[src/rtl/mem_master_if.sv]
// CPU-side request/response and memory-port signals for mem_master.
// The master modport is the bus initiator's view; slave is the CPU/memory side.
interface mem_master_if;
    logic        req;
    logic        we;
    logic        m1;
    logic [15:0] addr;
    logic [7:0]  wdata;
    logic        busy;
    logic        ack;
    logic [7:0]  rdata;
    logic [6:0]  r_reg;
    logic [15:0] mem_addr;
    logic [7:0]  mem_wdata;
    logic        mem_rd;
    logic        mem_wr;
    logic [7:0]  mem_rdata;

    modport master (
        input  req, we, m1, addr, wdata, mem_rdata,
        output busy, ack, rdata, r_reg, mem_addr, mem_wdata, mem_rd, mem_wr
    );

    modport slave (
        output req, we, m1, addr, wdata, mem_rdata,
        input  busy, ack, rdata, r_reg, mem_addr, mem_wdata, mem_rd, mem_wr
    );
endinterface

[src/rtl/mem_master.sv]
// Single-transfer bus initiator: IDLE -> T1 -> TW* -> T2 -> DONE, with registered
// outputs, configurable wait states and a 7-bit refresh counter bumped by opcode fetches.
module mem_master #(
    parameter int unsigned WAIT_STATES = 0
) (
    input  logic         clk,
    input  logic         rst_n,
    mem_master_if.master bus
);
    typedef enum logic [2:0] {
        S_IDLE,
        S_T1,
        S_TW,
        S_T2,
        S_DONE
    } state_t;

    localparam logic [3:0] WS_LOAD = 4'(WAIT_STATES);

    state_t      r_state;
    state_t      w_state_nxt;
    logic [3:0]  r_wait_cnt;
    logic [3:0]  w_wait_cnt_nxt;
    logic        r_we;
    logic        r_m1;
    logic [15:0] r_mem_addr;
    logic [7:0]  r_mem_wdata;
    logic        r_busy;
    logic        r_ack;
    logic        r_mem_rd;
    logic        r_mem_wr;
    logic [7:0]  r_rdata;
    logic [6:0]  r_rcnt;

    logic        w_start;
    logic        w_we_nxt;
    logic        w_m1_nxt;
    logic [15:0] w_mem_addr_nxt;
    logic [7:0]  w_mem_wdata_nxt;
    logic        w_busy_nxt;
    logic        w_ack_nxt;
    logic        w_mem_rd_nxt;
    logic        w_mem_wr_nxt;
    logic [7:0]  w_rdata_nxt;
    logic [6:0]  w_rcnt_nxt;

    assign w_start = (r_state == S_IDLE) && bus.req;

    // Next-state logic.
    always_comb begin
        w_state_nxt    = r_state;
        w_wait_cnt_nxt = r_wait_cnt;
        unique case (r_state)
            S_IDLE: begin
                if (bus.req) begin
                    w_state_nxt    = S_T1;
                    w_wait_cnt_nxt = WS_LOAD;
                end
            end
            S_T1:   w_state_nxt = (r_wait_cnt != 4'd0) ? S_TW : S_T2;
            S_TW: begin
                w_wait_cnt_nxt = r_wait_cnt - 4'd1;
                if (r_wait_cnt == 4'd1) w_state_nxt = S_T2;
            end
            S_T2:   w_state_nxt = S_DONE;
            S_DONE: w_state_nxt = S_IDLE;
            default: w_state_nxt = S_IDLE;
        endcase
    end

    // NOTE: outputs are decoded from the *next* state and then registered, so every
    // output is a flop yet still lines up with the state it belongs to.
    always_comb begin
        w_we_nxt        = w_start ? bus.we    : r_we;
        w_m1_nxt        = w_start ? bus.m1    : r_m1;
        w_mem_addr_nxt  = w_start ? bus.addr  : r_mem_addr;
        w_mem_wdata_nxt = w_start ? bus.wdata : r_mem_wdata;
        w_busy_nxt      = (w_state_nxt != S_IDLE);
        w_ack_nxt       = (w_state_nxt == S_DONE);
        w_mem_rd_nxt    = !w_we_nxt &&
                          ((w_state_nxt == S_T1) || (w_state_nxt == S_TW) || (w_state_nxt == S_T2));
        w_mem_wr_nxt    = w_we_nxt && (w_state_nxt == S_T2);
        w_rdata_nxt     = ((r_state == S_T2) && !r_we) ? bus.mem_rdata : r_rdata;
        w_rcnt_nxt      = ((r_state == S_DONE) && !r_we && r_m1) ? r_rcnt + 7'd1 : r_rcnt;
    end

    // NOTE: reset is synchronous; a write strobe already high in T2 is still sampled
    // by the memory on the same edge that clears it here.
    always_ff @(posedge clk) begin
        if (!rst_n) begin
            r_state     <= S_IDLE;
            r_wait_cnt  <= 4'd0;
            r_we        <= 1'b0;
            r_m1        <= 1'b0;
            r_mem_addr  <= 16'd0;
            r_mem_wdata <= 8'd0;
            r_busy      <= 1'b0;
            r_ack       <= 1'b0;
            r_mem_rd    <= 1'b0;
            r_mem_wr    <= 1'b0;
            r_rdata     <= 8'd0;
            r_rcnt      <= 7'd0;
        end else begin
            r_state     <= w_state_nxt;
            r_wait_cnt  <= w_wait_cnt_nxt;
            r_we        <= w_we_nxt;
            r_m1        <= w_m1_nxt;
            r_mem_addr  <= w_mem_addr_nxt;
            r_mem_wdata <= w_mem_wdata_nxt;
            r_busy      <= w_busy_nxt;
            r_ack       <= w_ack_nxt;
            r_mem_rd    <= w_mem_rd_nxt;
            r_mem_wr    <= w_mem_wr_nxt;
            r_rdata     <= w_rdata_nxt;
            r_rcnt      <= w_rcnt_nxt;
        end
    end

    assign bus.busy      = r_busy;
    assign bus.ack       = r_ack;
    assign bus.rdata     = r_rdata;
    assign bus.r_reg     = r_rcnt;
    assign bus.mem_addr  = r_mem_addr;
    assign bus.mem_wdata = r_mem_wdata;
    assign bus.mem_rd    = r_mem_rd;
    assign bus.mem_wr    = r_mem_wr;

    a_rd_wr_exclusive: assert property (@(posedge clk) disable iff (!rst_n)
        !(r_mem_rd && r_mem_wr));
    a_wr_only_in_t2: assert property (@(posedge clk) disable iff (!rst_n)
        r_mem_wr |-> (r_state == S_T2));
endmodule

[src/flat_wrapper.sv]
// flat-port wrapper written by rule: the top's interface ports become plain ports
module mem_master_flat 
#(
    parameter int unsigned WAIT_STATES = 0
)
  (clk, rst_n, bus_req, bus_we, bus_m1, bus_addr, bus_wdata, bus_mem_rdata, bus_busy, bus_ack, bus_rdata, bus_r_reg, bus_mem_addr, bus_mem_wdata, bus_mem_rd, bus_mem_wr);
  mem_master_if bus_i ();
  input  logic clk;
  input  logic rst_n;
  input wire logic [$bits(bus_i.req)-1:0] bus_req;
  input wire logic [$bits(bus_i.we)-1:0] bus_we;
  input wire logic [$bits(bus_i.m1)-1:0] bus_m1;
  input wire logic [$bits(bus_i.addr)-1:0] bus_addr;
  input wire logic [$bits(bus_i.wdata)-1:0] bus_wdata;
  input wire logic [$bits(bus_i.mem_rdata)-1:0] bus_mem_rdata;
  output wire logic [$bits(bus_i.busy)-1:0] bus_busy;
  output wire logic [$bits(bus_i.ack)-1:0] bus_ack;
  output wire logic [$bits(bus_i.rdata)-1:0] bus_rdata;
  output wire logic [$bits(bus_i.r_reg)-1:0] bus_r_reg;
  output wire logic [$bits(bus_i.mem_addr)-1:0] bus_mem_addr;
  output wire logic [$bits(bus_i.mem_wdata)-1:0] bus_mem_wdata;
  output wire logic [$bits(bus_i.mem_rd)-1:0] bus_mem_rd;
  output wire logic [$bits(bus_i.mem_wr)-1:0] bus_mem_wr;
  assign bus_i.req = bus_req;
  assign bus_i.we = bus_we;
  assign bus_i.m1 = bus_m1;
  assign bus_i.addr = bus_addr;
  assign bus_i.wdata = bus_wdata;
  assign bus_i.mem_rdata = bus_mem_rdata;
  assign bus_busy = bus_i.busy;
  assign bus_ack = bus_i.ack;
  assign bus_rdata = bus_i.rdata;
  assign bus_r_reg = bus_i.r_reg;
  assign bus_mem_addr = bus_i.mem_addr;
  assign bus_mem_wdata = bus_i.mem_wdata;
  assign bus_mem_rd = bus_i.mem_rd;
  assign bus_mem_wr = bus_i.mem_wr;
  mem_master #(.WAIT_STATES(WAIT_STATES)) u_core (.clk(clk), .rst_n(rst_n), .bus(bus_i));
endmodule
[config.mk]
export PLATFORM = asap7
export DESIGN_NAME = mem_master_flat
export DESIGN_NICKNAME = d
export VERILOG_FILES = /design/src/rtl/mem_master_if.sv /design/src/rtl/mem_master.sv /design/src/flat_wrapper.sv
export SDC_FILE = /design/constraint.sdc
export NUM_CORES = 1
export LEC_CHECK = 0
export ABC_CLOCK_PERIOD_IN_PS = 250
export BUFFER_PORTS_ARGS = -buffer_cell BUFx2_ASAP7_75t_R
export CAP_MARGIN = 15
export CORE_AREA = 1 1 9.3 9.5
export CORNER = TC
export CTS_CLUSTER_DIAMETER = 8
export DETAILED_ROUTE_END_ITERATION = 8
export DIE_AREA = 0 0 10.3 10.5
export GPL_TIMING_DRIVEN = 0
export HOLD_SLACK_MARGIN = 2.0
export PLACE_DENSITY = 0.76
export SYNTH_ARGS = -nofsm -noshare
export SYNTH_HDL_FRONTEND = slang
export SYNTH_SLANG_ARGS = --single-unit
[constraint.sdc]
# times in ps, capacitances in fF
create_clock -name clk -period 250 [get_ports clk]
set_clock_uncertainty 20 [all_clocks]
set_input_delay 50 -clock clk [delete_from_list [all_inputs] [get_ports clk]]
set_output_delay 50 -clock clk [all_outputs]
set_load 3 [all_outputs]
Word level (Yosys, flattened, before mapping) --
Cells that the tools add are included.
Word-level totals: register bits 52, output and inout port bits 43, logic and storage cells 46
Cells by class: add/sub/neg operators 2, equality and inequality tests 10, mux-type cells 7, reduce and logical (&&, ||, !) cells 15
Operator list (count):
- == test 3 x 2 -> 1 bit (second input constant) | 4
- case mux 3 bit (4 select lines) | 1
- case mux 4 bit (2 select lines) | 1
- adder 7 x 1 -> 7 bit (second input constant) | 1
- == test 3 x 1 -> 1 bit (second input constant) | 2
- == test 3 bit (second input constant) | 2
- logical AND 1 bit | 6
- 2-to-1 mux 3 bit | 2
- == test 4 x 1 -> 1 bit (second input constant) | 1
- 2-to-1 mux 4 bit | 1
- nonzero test 4 bit | 1
- subtractor 4 x 1 -> 4 bit (second input constant) | 1
- logical NOT 3 bit | 1
- nonzero test 3 bit | 1
- logical NOT 1 bit | 2
- logical OR 1 bit | 2
- 2-to-1 mux 1 bit | 2
- != test 2 bit (second input constant) | 1
- AND reduction 2 bit | 1
- nonzero test 2 bit | 1

Longest topological paths before layout --
Gate-level depths: netlist (run 1).
depth after elaboration 7, gate-level depth with buffers 6

Least setup slack after synthesis (run 1) --
Ideal clock, no wire load.
path type register to register, from register, netlist name u_core.bus.ack, to register u_core.r_rdata[2], in the netlist u_core.bus.rdata[2], library setup time 20.1 ps, arrival 211.1 ps, data required time 209.9 ps, slack -1.3 ps, stages on the path, launching flop included 7, path buffers 2, cell sequence DFFHQNx1 -> INVx1 -> OR4x1 -> BUFx3 -> BUFx3 -> NAND2x1 -> OA211x2
RTL lines:
- end signal: assignment | RTL line mem_master.sv:114 | r_rdata <= w_rdata_nxt;
- end: declaration | RTL line mem_master.sv:32 | logic [7:0] r_rdata;

==> summary.md, run 1 <==
| Metric | Value |
|---|---|
| Die Width | 10.3 um |
| CP max stage cell | DFFHQNx1 |
| Max layer used | M5 |
| Fin Hold WS | 11.7 ps |
| Ratio of cells with drive above 1 in the final layout | 58.5% |
| M4 Routed Length | 48 um |
| P per Cell Area | 22700 nW/um^2 |
| R2R Setup Slk | -9 ps |
| Fmax | 3860 MHz |
| Setup Viol. Count Final | 3 |
| Cell area after synthesis | 30.6 um^2 |
| Kind of end point of the critical path | flip-flop |
| Pleak | 38.7 nW |
| Crit path time final | 259 ps |
| TritonCTS clock tree | built |
| CORE AREA | 69.2 um^2 |
| HPWL Detailed | 456 um |
| PnR Total Power | 0.000955 W |
| Number of CTS-inserted buffers | 5 |
| Hold Crit Class | primary input to flip-flop |
| Largest net degree at the start of global routing | 17 |
| Status | complete, but fails checks |
| CTS Root Buffer Type | BUFx2 |
| VDD IR-drop max | 6340 uV |
| Setup crit start kind | flip-flop |
| RSZ-0062 raised after global routing | true |
| Share of flip-flops with an asynchronous set or reset | 0% |
| Die height | 10.5 um |
| ANT cells | 0 |
| DR vias | 2363 |
| Clock sinks | 51 |
| Clk slew on worst S/H paths | 47 ps |
| Dominant synthesized flop cell | DFFHQNx1 |
| Max reg flops | 16 |
| Placer Congestion | 0.518 |
| Syn_area_per_cell | 0.129 um^2 |
| Post-DR wirelength/cell | 1.46 um |
| H-tree Lvls | 2 |
| CP max FO | 5 |
| Crit path buffers/inverters | 1 |
| Yosys Warn Count | 1 |
| Number of global-route vias before repair | 2314 |
| Fin crit share | 104% |
| M3 routed wirelength | 278 um |
| Fin Setup TNS | -10.3 ps |
| Syn Nets | 274 |
| Synth Instances | 237 |
| Most frequent cells in the layout | 124 x BUFx2, 50 x INVx1, 50 x DFFHQNx1, 34 x OA211x2, 26 x OR2x2 |
| Worst EP arrival | 286 ps |
| Die area | 108 um^2 |
| Port bufs | 79 |
| Critical-path cell list | BUFx6f, OR4x1, OR5x1, XNOR2x1, AND2x4 |
| Rows | 31 |
| Area Overhead vs Synth | 37.1% |
| Top Family by Delay on Critical Path | simple AND/OR/NAND/NOR gates |
| CTS max path bufs | 2 |
| Initial Utilization | 44.3% |
| Max_cap viols | 0 |
| First-iteration detailed-routing DRC count | 70 |
| Worst-Skew Late Latency | 58 ps |
| Total grt overflow | 0 |
| First-pass GRT wire length | 1030 um |
| Max-slew headroom | 84.3% |
| Failing checks | negative setup slack |
| DRT Pass-1 Iters | 3 |
| Final wirelength | 615 um |
| Gr usage total | 7.19% |
| Via density | 5.61 |
| PnR worst setup slack | -9.02 ps |
| Nets | 396 |
| Post-synth cell types | 28 |
| Core Util, Final | 60.7% |
| Setup WS pre-CTS | -18.4 ps |
| Number of routed nets with antenna violations | 0 |
| Worst slew pin tran | 50.3 ps |
| Critical Path RT | 277 ps |
| Commonest non-fill, non-tap cell in the layout | BUFx2 |
| Pins Over Slew Limit | 0 |
| IO Pins | 80 |
| Setup CP Type | flip-flop to flip-flop |
| Post-synthesis sequential element count | 51 |
| Register area share after synthesis | 48.5% |
| CP peak stage delay | 65 ps |
| DRC | 0 |
| M2 wire length | 261 um |
| Fin. Hold Viols | 0 |
[what timing repair did]
item	in CTS	in global routing
endpoints found under the hold margin	36	0
pin swaps	2	2
setup endpoints to repair	27	26
hold buffers	35	0
setup buffers	1	1
resized for setup	5	7
[kinds of logic after synthesis]
| kind of cell | Yosys count | share of synthesized area (%) |
|---|---|---|
| simple gates | 74 | 22.5 |
| buf+inv | 66 | 11.4 |
| flops | 51 | 48.5 |
| compound gates | 43 | 15.9 |
| xor+xnor | 3 | 1.62 |
[power breakdown]
part	internal, W	switching (W)
registers	0.000352	0.0000313
logic	0.000232	0.000200
clock network	0.0000618	0.0000769
[final cells by class]
cell class,instances,area [um^2]
Multi-Input combinational cell,120,12.3
Sequential cell,51,14.9
Fill cell,338,27.2
Clock inverter,1,0.0729
Timing Repair Buffer,116,8.49
Inverter,51,2.25
Tap cell,62,1.81
Buffer,14,1.41
Clock buffer,6,0.802
[worst register-to-register path, stage by stage, from the launching register on]
cell,delay [ps]
DFFHQNx1,65
BUFx6f,25
OR4x1,43
OR5x1,58
XNOR2x1,17
AND2x4,21
[final timing paths]
check                                                       from                                to  cells past startpoint
worst max-delay path                   u_core.bus.ack$_SDFF_PN0_  u_core.bus.r_reg[6]$_SDFFE_PN0P_                      5
worst min-delay path                            bus_mem_rdata[3]  u_core.bus.rdata[3]$_SDFFE_PN0P_                      3
worst max register to register         u_core.bus.ack$_SDFF_PN0_  u_core.bus.r_reg[6]$_SDFFE_PN0P_                      5
worst min register to register  u_core.bus.r_reg[1]$_SDFFE_PN0P_  u_core.bus.r_reg[1]$_SDFFE_PN0P_                      2
[layer usage]
layer,vias up,track usage (%)
M6,0,0
M4,42,3.34
M1,1007,-
M3,118,13.3
M2,1196,16.5
M7,-,0
M5,0,2.15
[cells in the mapped netlist (2+ instances only)]
| cell | n | area, um^2 |
|---|---|---|
| INVx1 | 51 | 2.23 |
| BUFx3 | 3 | 0.262 |
| OR3x1 | 4 | 0.350 |
| AND5x1 | 2 | 0.233 |
| OR2x2 | 26 | 2.27 |
| BUFx2 | 10 | 0.729 |
| AND4x1 | 4 | 0.408 |
| AO21x1 | 3 | 0.262 |
| OA21x2 | 3 | 0.306 |
| AND3x1 | 9 | 0.787 |
| OR4x1 | 5 | 0.510 |
| OA211x2 | 34 | 3.97 |
| DFFHQNx1 | 51 | 14.9 |
| AND2x2 | 5 | 0.437 |
| NAND2x1 | 14 | 1.22 |
[stage by stage]
step	cells	area [um^2]
2_1_floorplan	237	30.6
3_3_place_gp	378	38.2
3_5_place_dp	378	38.2
4_1_cts	420	41.7
5_1_grt	421	42.0
6_report	421	42.0
Power figures use the tool's default switching activity.
==> inputs of run 2 (changes only) <==
--- a/config.mk
+++ b/config.mk
@@ -19,3 +19,4 @@
 export SYNTH_ARGS = -nofsm -noshare
 export SYNTH_HDL_FRONTEND = slang
 export SYNTH_SLANG_ARGS = --single-unit
+export TNS_END_PERCENT = 1
==> run 2 against run 1 <==
Net effect: highest routed layer unchanged; core utilization grew 0.36 points; maximum frequency shrank 0.18%; cell area grew 0.59%; flip-flop and latch count is the same; the flow still finishes with violations (negative setup slack); largest cell class unchanged; critical path depth is the same; clock power is essentially flat; combinational power is essentially flat; critical path type unchanged; total power is essentially flat; cell count is the same; hold slack gained 0.31 ps; clock-buffer cell count is the same; register-to-register slack is essentially flat.
==> summary.md, run 2 (synthesized netlist as in run 1, its figures left out) <==
| Metric | Value |
|---|---|
| Ratio of cells with drive above 1 in the final layout | 58.5% |
| Clock sinks | 51 |
| Rows | 31 |
| M2 wire length | 262 um |
| Fin. Hold Viols | 0 |
| CORE AREA | 69.2 um^2 |
| Setup Viol. Count Final | 3 |
| Die Width | 10.3 um |
| Clk slew on worst S/H paths | 47 ps |
| Gr usage total | 7.24% |
| Final wirelength | 616 um |
| H-tree Lvls | 2 |
| Pleak | 39.5 nW |
| Die height | 10.5 um |
| CTS max path bufs | 2 |
| Fin crit share | 104% |
| Via density | 5.60 |
| Hold Crit Class | primary input to flip-flop |
| Number of global-route vias before repair | 2327 |
| M3 routed wirelength | 278 um |
| Number of CTS-inserted buffers | 5 |
| ANT cells | 0 |
| CP max FO | 5 |
| Worst slew pin tran | 50.7 ps |
| First-pass GRT wire length | 1030 um |
| Most frequent cells in the layout | 124 x BUFx2, 50 x INVx1, 50 x DFFHQNx1, 34 x OA211x2, 26 x OR2x2 |
| Total grt overflow | 0 |
| FILL cells | 341 |
| Worst-Skew Late Latency | 58 ps |
| IO Pins | 80 |
| Nets | 396 |
| Worst EP arrival | 286 ps |
| RSZ-0062 raised after global routing | true |
| Number of routed nets with antenna violations | 0 |
| M4 Routed Length | 48 um |
| DRT Pass-1 Iters | 3 |
| Failing checks | negative setup slack |
| DR vias | 2356 |
| Cell Area, Placed | 38.2 um^2 |
| Port bufs | 79 |
| Setup WS pre-CTS | -18.4 ps |
| Fin Hold WS | 12.0 ps |
| Setup crit start kind | flip-flop |
| TritonCTS clock tree | built |
| Placer Congestion | 0.518 |
| Largest net degree at the start of global routing | 16 |
| Finished Cell Area | 42.2 um^2 |
| Non-filler cells, final | 421 |
| PnR Total Power | 0.000955 W |
| Setup CP Type | flip-flop to flip-flop |
| Kind of end point of the critical path | flip-flop |
| Max reg flops | 16 |
| Pins Over Slew Limit | 0 |
| Crit path time final | 259 ps |
| Commonest non-fill, non-tap cell in the layout | BUFx2 |
| P per Cell Area | 22600 nW/um^2 |
| Initial Utilization | 44.3% |
| Max-slew headroom | 84.2% |
| Die area | 108 um^2 |
| DRC | 0 |
| First-iteration detailed-routing DRC count | 45 |
| Critical Path RT | 276 ps |
| Post-DR wirelength/cell | 1.46 um |
| Max_cap viols | 0 |
| VDD IR-drop max | 6350 uV |
| Area Overhead vs Synth | 37.9% |
| CTS Root Buffer Type | BUFx2 |
| R2R Setup Slk | -9 ps |
| HPWL Detailed | 456 um |
| PnR worst setup slack | -9.48 ps |
| Fmax | 3850 MHz |
| Placed cells | 378 |
| Status | complete, but fails checks |
-- run 2: where the power goes --
part | internal (W) | switching (W) | total (W)
clock network | 0.0000619 | 0.0000763 | 0.000138
logic | 0.000232 | 0.000201 | 0.000433
registers | 0.000352 | 0.0000322 | 0.000384
total | 0.000646 | 0.000309 | 0.000955
-- run 2: critical path, stage by stage (launching register included) --
cell and delay, ps:
DFFHQNx1 65, BUFx6f 24, OR4x1 42, OR5x1 58, XNOR2x1 17, AND2x4 21
-- run 2: path summary, 6_finish.rpt --
| path | from | endpoint | cells past startpoint |
|---|---|---|---|
| setup reg to reg | u_core.bus.ack$_SDFF_PN0_ | u_core.bus.r_reg[6]$_SDFFE_PN0P_ | 5 |
| hold / removal | bus_mem_rdata[3] | u_core.bus.rdata[3]$_SDFFE_PN0P_ | 3 |
| hold reg to reg | u_core.bus.r_reg[1]$_SDFFE_PN0P_ | u_core.bus.r_reg[1]$_SDFFE_PN0P_ | 2 |
| setup / recovery | u_core.bus.ack$_SDFF_PN0_ | u_core.bus.r_reg[6]$_SDFFE_PN0P_ | 5 |
-- run 2: repair_timing --
action,CTS,global route
setup endpoints to repair,27,28
pin swaps,2,3
setup buffers,1,0
hold endpoints to repair,36,0
gates resized for setup,7,9
hold buffers,35,0
-- run 2: area by class of cell --
cell class	count	area, um^2	share of cell area [%]
buffer	15	1.68	3.97
clock buffer	6	0.802	1.90
clock inverter	1	0.0729	0.173
inverter	51	2.26	5.35
multi-input combinational	120	12.3	29.2
sequential	51	14.9	35.2
tap	62	1.81	4.28
timing repair buffer	115	8.40	19.9
-- run 2: routing by layer --
layer	track usage [%]	share of wire [%]	vias to the layer above
M1	-	-	1007
M7	0	0	-
M3	13.4	45	116
M6	0	0	0
M4	3.34	7.8	40
M2	16.6	43	1193
M5	2.15	4.2	0
-- run 2: metrics by stage --
step	TNS, ps	utilization [%]
floorplan	-2.50	-
global placement	-354	55.2
detailed placement	-372	55.2
CTS	-17.4	60.6
global route	-26.8	61.1
finish	-11.4	61.1
==> inputs of run 3 (changes only) <==
--- a/config.mk
+++ b/config.mk
@@ -5,14 +5,15 @@
 export SDC_FILE = /design/constraint.sdc
 export NUM_CORES = 1
 export LEC_CHECK = 0
+export ABC_AREA = 1
 export ABC_CLOCK_PERIOD_IN_PS = 250
 export BUFFER_PORTS_ARGS = -buffer_cell BUFx2_ASAP7_75t_R
 export CAP_MARGIN = 15
-export CORE_AREA = 1 1 9.3 9.5
+export CORE_AREA = 1 1 9.5 9.7
 export CORNER = TC
 export CTS_CLUSTER_DIAMETER = 8
 export DETAILED_ROUTE_END_ITERATION = 8
-export DIE_AREA = 0 0 10.3 10.5
+export DIE_AREA = 0 0 10.5 10.7
 export GPL_TIMING_DRIVEN = 0
 export HOLD_SLACK_MARGIN = 2.0
 export PLACE_DENSITY = 0.76
==> run 3 against run 2 <==
Net effect: the run now ends clean; global-route usage is essentially flat; first-iteration DRC count rose by 8.9%; flip-flop and latch count stayed put; via count grew 11%; total power is 37% lower; non-clock buffer count is 24 higher; synthesized cell count is 5.5% higher; sequential power decreased by 23%; maximum frequency grew 4.2%; critical path type is now flip-flop to output port; largest cell class unchanged; largest power group is now registers.
==> summary.md, run 3 <==
| Metric | Value |
|---|---|
| Worst-Skew Late Latency | 57 ps |
| Worst slew pin tran | 76.0 ps |
| Fin. Hold Viols | 0 |
| Post-synthesis sequential element count | 51 |
| Number of global-route vias before repair | 2476 |
| CP max FO | 5 |
| Syn Nets | 287 |
| Status | finished clean |
| Clock sinks | 51 |
| Max-slew headroom | 76.3% |
| Clk slew on worst S/H paths | 43 ps |
| HPWL Detailed | 472 um |
| Core Util, Final | 65.3% |
| H-tree Lvls | 2 |
| Max_cap viols | 0 |
| Logic pwr share | 32.4% |
| Largest net degree at the start of global routing | 15 |
| Clock power frac | 18.7% |
| Yosys Warn Count | 1 |
| Fmax | 4020 MHz |
| Nets | 437 |
| Critical-path cell list | INVx2, BUFx6f |
| Total grt overflow | 0 |
| Rows | 31 |
| Initial Utilization | 46.7% |
| NetSw | 0.000187 W |
| Register area share after synthesis | 45.2% |
| First-iteration detailed-routing DRC count | 49 |
| Pins Over Slew Limit | 0 |
| Synth area leaders | DFFHQNx1 45%, OA21x2 16%, INVx1 6.5% |
| P_int | 0.000418 W |
| Number of CTS-inserted buffers | 5 |
| Syn_area_per_cell | 0.132 um^2 |
| Most common cell in the netlist | OA21x2 |
| Fin crit share | 99.6% |
| CP max stage cell | DFFHQNx1 |
| ANT cells | 0 |
| Die height | 10.7 um |
| Most frequent cells in the layout | 148 x BUFx2, 53 x OA21x2, 51 x DFFHQNx1, 47 x INVx1 |
| Post-synth cell types | 28 |
| CTS max path bufs | 2 |
| Top-area cell type share of the netlist area | 45.2% |
| CTS Root Buffer Type | BUFx2 |
| Port bufs | 78 |
| First-pass GRT wire length | 1050 um |
| TritonCTS clock tree | built |
| DRT Pass-1 Iters | 2 |
| Max reg flops | 16 |
| Dominant synthesized flop cell | DFFHQNx1 |
| Crit path time final | 249 ps |
| Setup Viol. Count Final | 0 |
| IO Pins | 80 |
| Cell area after synthesis | 32.9 um^2 |
| Sequential Power Share | 48.9% |
| Commonest non-fill, non-tap cell in the layout | BUFx2 |
| Die area | 112 um^2 |
| Via density | 5.64 |
| Area Overhead vs Synth | 39.9% |
| Kind of end point of the critical path | output port |
| Placer Congestion | 0.537 |
| VDD IR-drop max | 3300 uV |
| Largest area contributor in the netlist | DFFHQNx1 |
| Hold Crit Class | primary input to flip-flop |
| Setup WS pre-CTS | 2.08 ps |
| Share of flip-flops with an asynchronous set or reset | 0% |
| Sw Share | 30.9% |
| Setup crit start kind | flip-flop |
| Synth Instances | 250 |
| Pleak | 42.2 nW |
| RSZ-0062 raised after global routing | true |
| Die Width | 10.5 um |
| DR vias | 2610 |
| P per Cell Area | 13100 nW/um^2 |
| Final wirelength | 689 um |
| Ratio of cells with drive above 1 in the final layout | 60.3% |
| PnR worst setup slack | 1.10 ps |
| Number of routed nets with antenna violations | 0 |
| CP peak stage delay | 76 ps |
| DRC | 0 |
| Critical Path RT | 180 ps |
| Post-DR wirelength/cell | 1.49 um |
| CORE AREA | 70.5 um^2 |
| Setup CP Type | flip-flop to output port |
| Worst EP arrival | 179 ps |
| Gr usage total | 7.20% |
| Commonest cells in the netlist | 53 x OA21x2, 51 x DFFHQNx1, 49 x INVx1, 14 x AOI21x1, 14 x NAND2x1 |
| FILL cells | 378 |
run 3: final timing paths:
check	slack (ps)	end	depth (start not counted)	startpoint
min	4	u_core.bus.rdata[3]$_SDFFE_PN0P_	4	bus_mem_rdata[3]
max	1	bus_ack	2	u_core.bus.ack$_SDFF_PN0_
min reg2reg	31	u_core.bus.rdata[3]$_SDFFE_PN0P_	1	u_core.bus.rdata[3]$_SDFFE_PN0P_
max reg2reg	2	u_core.bus.r_reg[1]$_SDFFE_PN0P_	7	u_core.r_state[0]$_SDFF_PN0_
run 3: layer usage:
metal	vias up	global-route usage (%)	routed length, um
M1	1088	-	-
M2	1324	14.8	242
M3	137	14.2	348
M4	61	2.13	46
M5	0	4.21	52
M6	0	0	0
M7	-	0	0
run 3: final cells by class:
class | count | area [um^2] | share of cell area, %
well taps | 62 | 1.81 | 3.93
flip-flops and latches | 51 | 14.9 | 32.3
clock buffers | 8 | 0.671 | 1.46
inverters | 53 | 2.45 | 5.32
multi-input cells | 135 | 14.7 | 31.9
plain buffers | 11 | 0.991 | 2.15
repair buffers | 143 | 10.6 | 23.0
run 3: stage by stage:
step / setup TNS [ps] / area, um^2 / hold slack, ps / power [W] / instances
floorplan: 0 / 32.9 / 31.4 / 0.000440 / 250
global placement: 0 / 40.4 / 32.7 / 0.000484 / 390
detailed placement: 0 / 40.4 / 33.1 / 0.000486 / 390
CTS: -3.12 / 44.0 / 2.56 / 0.000601 / 436
global route: -54.7 / 46.0 / 2.25 / 0.000624 / 463
finish: 0 / 46.0 / 3.90 / 0.000605 / 463
run 3: cells by family after synthesis:
logic type      count (synthesis)  synth area share [%]
compound gates                 87                  28.6
xor+xnor                        2                 0.974
buf+inv                        64                  10.3
flops                          51                  45.2
simple gates                   46                  15.0
run 3: power groups by stage:
stage	clock network, W	registers, W	logic [W]
after floorplan	0	0.000306	0.000134
after global placement	0	0.000307	0.000177
after detailed placement	0	0.000307	0.000178
after CTS	0.000115	0.000296	0.000190
after global routing	0.000122	0.000297	0.000205
final	0.000113	0.000296	0.000196
run 3: repair_timing:
item	in CTS	in global routing
pin swaps	0	1
setup endpoints to repair	17	29
resized for setup	5	5
hold buffers	37	26
setup buffers	1	1
hold endpoints to repair	34	26
run 3: worst max-delay path, delay by kind of cell, from the launching register on:
family,cells,cell delay (ps)
buffers and inverters,2,46
flip-flops,1,76
